[config.mk]
export PLATFORM = ihp-sg13g2
export DESIGN_NAME = read_write_logic
export DESIGN_NICKNAME = d
export VERILOG_FILES = /design/src/rtl/pic_pkg.sv /design/src/rtl/sync_rise.sv /design/src/rtl/read_write_logic.sv
export SDC_FILE = /design/constraint.sdc
export NUM_CORES = 1
export LEC_CHECK = 0
export BUFFER_PORTS_ARGS = -buffer_cell sg13g2_buf_2
export CAP_MARGIN = 10
export CORE_MARGIN = 30
export CORE_UTILIZATION = 53
export DETAILED_ROUTE_END_ITERATION = 10
export PLACE_DENSITY = 0.86
export SYNTH_ARGS = -nofsm -noshare
export SYNTH_HDL_FRONTEND = slang
export SYNTH_HIERARCHICAL = 1
export SYNTH_SLANG_ARGS = --single-unit
[constraint.sdc]
create_clock -name clk -period 2.1 [get_ports clk]
set_input_delay 0.42 -clock clk [delete_from_list [all_inputs] [get_ports clk]]
set_output_delay 0.42 -clock clk [all_outputs]
set_load 0.02 [all_outputs]
[src/rtl/pic_pkg.sv]
// Shared definitions for the 8259-style PIC: decode FSM states,
// flag bit positions and read-select codes.
package pic_pkg;

   typedef enum logic [2:0] {
      UNINIT    = 3'd0,
      WAIT_ICW2 = 3'd1,
      WAIT_ICW3 = 3'd2,
      WAIT_ICW4 = 3'd3,
      READY     = 3'd4
   } pic_state_t;

   localparam int ICW1_BIT = 0;
   localparam int ICW2_BIT = 1;
   localparam int ICW3_BIT = 2;
   localparam int ICW4_BIT = 3;

   localparam int OCW1_BIT = 0;
   localparam int OCW2_BIT = 1;
   localparam int OCW3_BIT = 2;

   localparam logic [1:0] RC_ISR = 2'b11;

endpackage

[src/rtl/sync_rise.sv]
// Two-flop synchronizer for an asynchronous strobe plus a rising-edge
// detector on the synchronized level. All flops reset to 1 (strobe idle).
module sync_rise (
   input  logic clk,
   input  logic rst_n,
   input  logic din,
   output logic sync,
   output logic rise
);

   logic s1, s2, s3;

   always_ff @(posedge clk or negedge rst_n) begin
      if (!rst_n) begin
         s1 <= 1'b1;
         s2 <= 1'b1;
         s3 <= 1'b1;
      end else begin
         s1 <= din;
         s2 <= s1;
         s3 <= s2;
      end
   end

   assign sync = s2;
   assign rise = s2 & ~s3;

endmodule

[src/rtl/read_write_logic.sv]
// CPU bus interface of the PIC: samples writes on the synchronized WR_n
// rising edge, decodes ICW/OCW sequence, and muxes register readback.
module read_write_logic (
   input  logic       clk,
   input  logic       rst_n,
   input  logic       CS_n,
   input  logic       WR_n,
   input  logic       RD_n,
   input  logic       A0,
   input  logic [7:0] D_IN,
   input  logic [7:0] IRR,
   input  logic [7:0] ISR,
   input  logic [7:0] IMR,
   input  logic [1:0] Read_command,
   output logic [7:0] DATA_OUT,
   output logic [3:0] ICWs_Flags,
   output logic [2:0] OCWs_Flags,
   output logic [7:0] D_OUT,
   output logic       D_OE
);
   import pic_pkg::*;

   logic       wr_sync, wr_rise;
   logic       cap_cs_n, cap_a0;
   logic [7:0] cap_d;

   pic_state_t state, state_nxt;
   logic       sngl, ic4, sngl_nxt, ic4_nxt;
   logic [3:0] icw_nxt;
   logic [2:0] ocw_nxt;

   sync_rise u_wr_sync (
      .clk  (clk),
      .rst_n(rst_n),
      .din  (WR_n),
      .sync (wr_sync),
      .rise (wr_rise)
   );

   // Bus fields are sampled every cycle the strobe is low; the last sample wins.
   always_ff @(posedge clk or negedge rst_n) begin
      if (!rst_n) begin
         cap_cs_n <= 1'b0;
         cap_a0   <= 1'b0;
         cap_d    <= 8'h00;
      end else if (!wr_sync) begin
         cap_cs_n <= CS_n;
         cap_a0   <= A0;
         cap_d    <= D_IN;
      end
   end

   always_ff @(posedge clk or negedge rst_n) begin
      if (!rst_n) begin
         state      <= UNINIT;
         sngl       <= 1'b0;
         ic4        <= 1'b0;
         ICWs_Flags <= 4'h0;
         OCWs_Flags <= 3'h0;
         DATA_OUT   <= 8'h00;
      end else begin
         state      <= state_nxt;
         sngl       <= sngl_nxt;
         ic4        <= ic4_nxt;
         ICWs_Flags <= icw_nxt;
         OCWs_Flags <= ocw_nxt;
         if ((|icw_nxt) || (|ocw_nxt))
            DATA_OUT <= cap_d;
      end
   end

   always_comb begin
      state_nxt = state;
      sngl_nxt  = sngl;
      ic4_nxt   = ic4;
      icw_nxt   = 4'h0;
      ocw_nxt   = 3'h0;
      if (wr_rise && !cap_cs_n) begin
         // ICW1 restarts initialization from any state.
         if (!cap_a0 && cap_d[4]) begin
            icw_nxt[ICW1_BIT] = 1'b1;
            sngl_nxt          = cap_d[1];
            ic4_nxt           = cap_d[0];
            state_nxt         = WAIT_ICW2;
         end else begin
            case (state)
               WAIT_ICW2: if (cap_a0) begin
                  icw_nxt[ICW2_BIT] = 1'b1;
                  state_nxt = !sngl ? WAIT_ICW3 : (ic4 ? WAIT_ICW4 : READY);
               end
               WAIT_ICW3: if (cap_a0) begin
                  icw_nxt[ICW3_BIT] = 1'b1;
                  state_nxt = ic4 ? WAIT_ICW4 : READY;
               end
               WAIT_ICW4: if (cap_a0) begin
                  icw_nxt[ICW4_BIT] = 1'b1;
                  state_nxt = READY;
               end
               READY: begin
                  if (cap_a0)
                     ocw_nxt[OCW1_BIT] = 1'b1;
                  else if (!cap_d[3])
                     ocw_nxt[OCW2_BIT] = 1'b1;
                  else
                     ocw_nxt[OCW3_BIT] = 1'b1;
               end
               default: ;
            endcase
         end
      end
   end

   assign D_OE  = !CS_n && !RD_n;
   assign D_OUT = !D_OE ? 8'h00 :
                  A0    ? IMR   :
                  (Read_command == RC_ISR) ? ISR : IRR;

endmodule

==> results of run 1 <==
flip-flops by register name, indices dropped and copies added, names as in the netlist:
signal          count
DATA_OUT            8
u_wr_sync/s3        1
cap_d               8
u_wr_sync/sync      1
ic4                 1
state               3
ICWs_Flags          4
sngl                1
cap_a0              1
OCWs_Flags          3
cap_cs_n            1
u_wr_sync/s1        1
routing by layer:
| metal | GRT usage | part of all wire | vias to the layer above |
|---|---|---|---|
| Metal5 | 0 | 0 | - |
| Metal4 | 0.00130 | 0.023 | 0 |
| Metal1 | - | - | 667 |
| Metal2 | 0.131 | 0.55 | 564 |
| Metal3 | 0.0758 | 0.42 | 27 |
through the flow:
step           cells  setup slack, ns  area (um2)  utilization  hold slack (ns)
3_3_place_gp     206            0.567        3410        0.659            0.186
5_1_grt          222            0.393        3580        0.692            0.207
4_1_cts          222            0.457        3580        0.692            0.199
2_1_floorplan    138            0.671        2800            -            0.184
3_5_place_dp     206            0.457        3410        0.659            0.186
6_report         222            0.454        3580        0.692            0.200
cell usage in the layout (no fill, tap or decap), drive strengths merged:
master,netlist,routed
buf,4,81
dfrbpq,33,33
mux2,27,27
inv,7,14
nor2,14,14
nand2b,13,13
o21ai,12,12
nor3,7,7
nand2,4,4
nor2b,3,3
or2,2,2
nand3,2,2
nor4,2,2
and3,2,2
a21oi,2,2
and2,2,2
and4,1,1
a22oi,1,1
path summary, 6_finish.rpt:
check,end,from,slack [ns]
worst max-delay path,D_OUT[0],Read_command[1],0.45
worst min-delay path,u_wr_sync/sync$_DFF_PN1_,u_wr_sync/s1$_DFF_PN1_,0.20
worst max register to register,DATA_OUT[3]$_DFFE_PN0P_,u_wr_sync/s3$_DFF_PN1_,0.96
worst min register to register,u_wr_sync/sync$_DFF_PN1_,u_wr_sync/s1$_DFF_PN1_,0.20
max in group asynchronous,ICWs_Flags[2]$_DFF_PN0_,rst_n,1.21
min in group asynchronous,DATA_OUT[2]$_DFFE_PN0P_,rst_n,0.40
kinds of logic (layout without fill, tap and decap cells):
| kind of cell | Yosys count | count (layout) |
|---|---|---|
| compound gates | 15 | 15 |
| buf+inv | 11 | 95 |
| flops | 33 | 33 |
| mux | 27 | 27 |
| simple gates | 52 | 52 |
layout make-up:
cell class	instances	area, um2
inverter	7	43.5
clock inverter	7	38.1
timing repair buffer	72	637
multi-input combinational	94	1110
fill	234	1590
sequential	33	1620
clock buffer	9	131
where the power goes:
group	switching [uW]	internal, uW	total (uW)
Clock	157	167	324
Sequential	75.5	1030	1110
Combinational	175	184	359
==> summary.md, run 1 <==
| Metric | Value |
|---|---|
| Share of layout cells above drive strength 1 | 0.360 |
| Most used flip-flop cell after synthesis | dfrbpq_1 |
| CP Depth | 6 |
| Endpoints failing hold | 0 |
| GP Congestion | approximately 0.59 |
| Vias in the first global route | between 1000 and 1500 |
| CTS tree | built |
| Worst Setup Start Kind | input pin |
| Largest family of logic cells by synthesized area | multiplexers |
| Fin Clk Skew | between 0.006 and 0.007 ns |
| RSZ-0062 raised after global routing | false |
| Synth area leaders | dfrbpq_1 58%, mux2_1 16%, nand2b_1 4.2% |
| Synth warn | 4 |
| Total core area | between 5000 and 6000 um2 |
| Cell Rows | 19 |
| Yosys reg bits | 33 |
| Initial detailed-routing violation count | between 50 and 60 |
| Syn nets | between 150 and 200 |
| DRC Markers | 0 |
| Worst Hold Depth | 0 |
| Simple-Gate Fraction of Synth Area | 0.172 |
| CTS buffer count | 9 |
| DR WL Metal3 | approximately 2800 um |
| CP Capture Type | output pin |
| Clock Pin Slew Worst Setup and Hold Paths | around 0.040 ns |
| Worst Hold Class | reg2reg |
| Resize count post-CTS | 0 |
| Wire per inst | a little under 30 um |
| Gate Count Post-Synth | 138 |
| Mux cell area share after synthesis | 0.176 |
| CP max FO | 8 |
| Via Count | roughly 1300 |
| Syn_area_per_cell | around 20 um2 |
| Largest net degree at the start of global routing | 9 |
| Worst path most repeated cell | buf_2 |
| Metal2 wire length | ~3600 um |
| Total power | approximately 1800 uW |
| Post-synthesis compound-gate area fraction | 0.0492 |
| Die ar. | between 15000 and 20000 um2 |
| Worst R2R Path Depth | 6 |
| Synth Cell Area | around 2800 um2 |
| Setup-failing EPs final | 0 |
| Final setup TNS | 0 ns |
| Yosys top cell by area | dfrbpq_1 |
| Drt via density | between 5 and 6 |
| CP Data Required Time | roughly 1.7 ns |
| Leakage power | between 0.1 and 0.15 uW |
| Initial antenna violation count | 0 |
| Die Wd | 133 um |
| Initial Utilization | 0.542 |
| Critical Path AT | roughly 1.2 ns |
| Synth cell types | 23 |
| Top post-synthesis cells by count | 33 x dfrbpq_1, 25 x mux2_1, 13 x nand2b_1, 13 x nor2_1, 12 x o21ai_1 |
| Crit path max-delay family | simple AND/OR/NAND/NOR gates |
| Final WL | approximately 6500 um |
| Relative slew slack | 0.872 |
| Clock Tree Buf Depth | 2 |
| WS Path Type | in2out |
| N_taps | 0 |
| Sequential area share after synthesis | 0.577 |
| Tmin final | approximately 1.6 ns |
| Worst path cell trace | buf_2, nand2_1, mux2_1, o21ai_1, nor2_1, buf_2 |
| CTS Sinks | 33 |
| Yosys top cell area share | 0.577 |
| Pwr Density | 500 nW/um2 |
| Die H | between 100 and 150 um |
| Io pins | 64 |
| Slowest stage cell, crit path | nand2_1 |
| NumNets Final | around 260 |
| Most frequent cell after synthesis | dfrbpq_1 |
| Tcrit/Tclk final | 0.784 |
| Final antenna-violating net count | 0 |
| Final slew viol count | 0 |
| Root buf cell | buf_4 |
| Hpwl dp | approximately 5400 um |
| # hold bufs at CTS | 0 |
| Post-CTS setup buffer count | 0 |
| Status | finished, final reports clean |
| Worst slew pin tran | about 0.32 ns |
| Clock latency on the worst-skew pair | 0.22 ns |
| TritonRoute pass-1 iters | 4 |
| Ant. Diodes | 0 |
| H-tree levels | 3 |
| XOR/XNOR Fraction of Synth Area | 0 |
| Max-fanout violation count | 0 |
| CP bufs+invs | 2 |
| Max_cap viols | 0 |
| Synthesis-to-layout area growth | 27.7% |
| GRT overflow | 0 |
| Peak VDD IR | 0.00307 V |
| All-layer global routing usage | 0.0503 |
| First-pass GRT wire length | just over 9000 um |
| Buffers on Ports | 63 |
| Metal4 WL | roughly 150 um |
| Slowest Stage Delay on Critical Path | roughly 0.25 ns |
| Max Fclk | 608 MHz |
No activity file was read; power rests on OpenSTA's default activity.
==> run 2, diff against run 1 <==
- CORE_UTILIZATION: 53 -> 50
- PLACE_DENSITY: 0.86 -> 0.82
- clock period: 2.1 -> 1.6 ns (I/O delays scaled with it)
==> summary.md, run 2 (same netlist as run 1, synthesis figures left out) <==
| Metric | Value |
|---|---|
| Initial Utilization | 0.524 |
| Io pins | between 60 and 70 |
| Worst path cell trace | buf_2, nand2_1, mux2_1, o21ai_1, nor2_1, buf_2 |
| Slowest Stage Delay on Critical Path | about 0.23 ns |
| Placed cells | roughly 210 |
| Hpwl dp | ~5300 um |
| Sw Share | 0.221 |
| Peak VDD IR | 0.00687 V |
| P_int | about 1800 uW |
| Max-fanout violation count | 0 |
| Final slew viol count | 0 |
| Final antenna-violating net count | 0 |
| Setup-failing EPs final | 0 |
| Clock Pin Slew Worst Setup and Hold Paths | about 0.040 ns |
| Reg power frac | 0.622 |
| Initial antenna violation count | 0 |
| CP Capture Type | output pin |
| CTS tree | built |
| CP endpoint | D_OUT[4] |
| Die ar. | between 15000 and 20000 um2 |
| H-tree levels | 3 |
| Layout fillers | 257 |
| Sw Pwr | roughly 520 uW |
| Fin Clk Skew | between 0.006 and 0.007 ns |
| Largest net degree at the start of global routing | 9 |
| Critical Path AT | 1.06 ns |
| Clock latency on the worst-skew pair | approximately 0.22 ns |
| Worst slew pin tran | 0.364 ns |
| Clock Power Share | 0.179 |
| Reg-to-Reg End | DATA_OUT[0]$_DFFE_PN0P_ |
| All-layer global routing usage | 0.0481 |
| NumNets Final | 257 |
| Pwr Density | about 650 nW/um2 |
| Part of the power in combinational logic | 0.199 |
| Clock Tree Buf Depth | 2 |
| Synthesis-to-layout area growth | 27.7% |
| CP max FO | 8 |
| Leakage power | between 0.1 and 0.15 uW |
| Cell Rows | 19 |
| Root buf cell | buf_4 |
| Slowest stage cell, crit path | nand2_1 |
| Initial detailed-routing violation count | 63 |
| Vias in the first global route | around 1300 |
| Wire per inst | ~29 um |
| Largest registers | DATA_OUT: 8 flops, cap_d: 8 flops, ICWs_Flags: 4 flops |
| Commonest non-fill, non-tap cell in the layout | buf_2 |
| Max_cap viols | 0 |
| Tcrit/Tclk final | 0.866 |
| Worst Setup Start Kind | input pin |
| Total core area | roughly 5300 um2 |
| FF-to-FF setup slack | around 0.4 ns |
| Via Count | 1252 |
| Critical R2R Launch | u_wr_sync/s3$_DFF_PN1_ |
| Ant. Diodes | 0 |
| Utilization after layout | 0.670 |
| Worst R2R Path Depth | 6 |
| N_taps | 0 |
| Post-CTS setup buffer count | 0 |
| Endpoints failing hold | 0 |
| Die H | 135 um |
| Worst path most repeated cell | buf_2 |
| GP Congestion | 0.520 |
| Relative slew slack | 0.855 |
| Die Wd | about 130 um |
| Sequential cell area | around 1600 um2 |
| Final WL | 6380 um |
| Resize count post-CTS | 0 |
| RSZ-0062 raised after global routing | false |
| Hold Slack | around 0.20 ns |
| Share of layout cells above drive strength 1 | 0.360 |
| Worst Hold Class | reg2reg |
| Count of non-filler cells in the finished layout | around 220 |
| CTS buffer count | 9 |
| Crit path from | Read_command[1] |
| CP Data Required Time | around 1.3 ns |
| Status | finished, final reports clean |
| Buffers on Ports | 63 |
| First-pass GRT wire length | about 9000 um |
| WS Path Type | in2out |
| Final setup TNS | 0 ns |
| # hold bufs at CTS | 0 |
| Drt via density | 5.64 |
| Commonest non-fill, non-tap cells in the layout | 63 x buf_2, 33 x dfrbpq_1, 25 x mux2_1 |
| Tmin final | 1.38 ns |
| GRT overflow | 0 |
| CTS Sinks | 33 |
| Multi-input logic area | ~1100 um2 |
| DRC Markers | 0 |
| Max Fclk | between 700 and 800 MHz |
| TritonRoute pass-1 iters | 4 |
==> run 2: cell counts in the layout (fill, tap and decap cells not counted) <==
No cell type changed its count.
==> run 2: how the worst min path moves through the flow <==
stage | cells after the start | end | startpoint
floorplan | 0 | u_wr_sync/sync$_DFF_PN1_ | u_wr_sync/s1$_DFF_PN1_
global placement | 0 | u_wr_sync/sync$_DFF_PN1_ | u_wr_sync/s1$_DFF_PN1_
detailed placement | 0 | u_wr_sync/sync$_DFF_PN1_ | u_wr_sync/s1$_DFF_PN1_
CTS | 2 | u_wr_sync/s1$_DFF_PN1_ | WR_n
global route | 2 | u_wr_sync/s1$_DFF_PN1_ | WR_n
finish | 0 | u_wr_sync/sync$_DFF_PN1_ | u_wr_sync/s1$_DFF_PN1_
==> run 2: worst max-delay path, delay by kind of cell <==
kind / cells / cell delay [ns]
compound gates: 1 / 0.10
buf+inv: 2 / 0.16
mux: 1 / 0.20
simple gates: 2 / 0.28
==> run 2: power groups by stage <==
stage / sequential (uW) / combinational, uW / clock (uW)
after floorplan: 1490 / 238 / 0
after global placement: 1450 / 457 / 0
after detailed placement: 1460 / 470 / 0
after CTS: 1450 / 473 / 426
after global routing: 1460 / 502 / 455
final: 1450 / 464 / 417
==> run 2: layout make-up <==
cell class | instances | share of cell area
sequential | 33 | 0.452
multi-input combinational | 94 | 0.311
timing repair buffer | 72 | 0.178
clock buffer | 9 | 0.0365
inverter | 7 | 0.0122
clock inverter | 7 | 0.0106
==> run 2: layer usage <==
metal,wire [um],track usage
Metal5,0,0
Metal4,269,0
Metal3,2480,0.0682
Metal2,3630,0.132
==> run 2: stage by stage <==
stage / worst slack (ns) / instance area (um2) / total power [uW]
floorplan: 0.371 / 2800 / 1730
global placement: 0.268 / 3410 / 1910
detailed placement: 0.222 / 3410 / 1930
CTS: 0.222 / 3580 / 2350
global route: 0.160 / 3580 / 2420
finish: 0.215 / 3580 / 2330
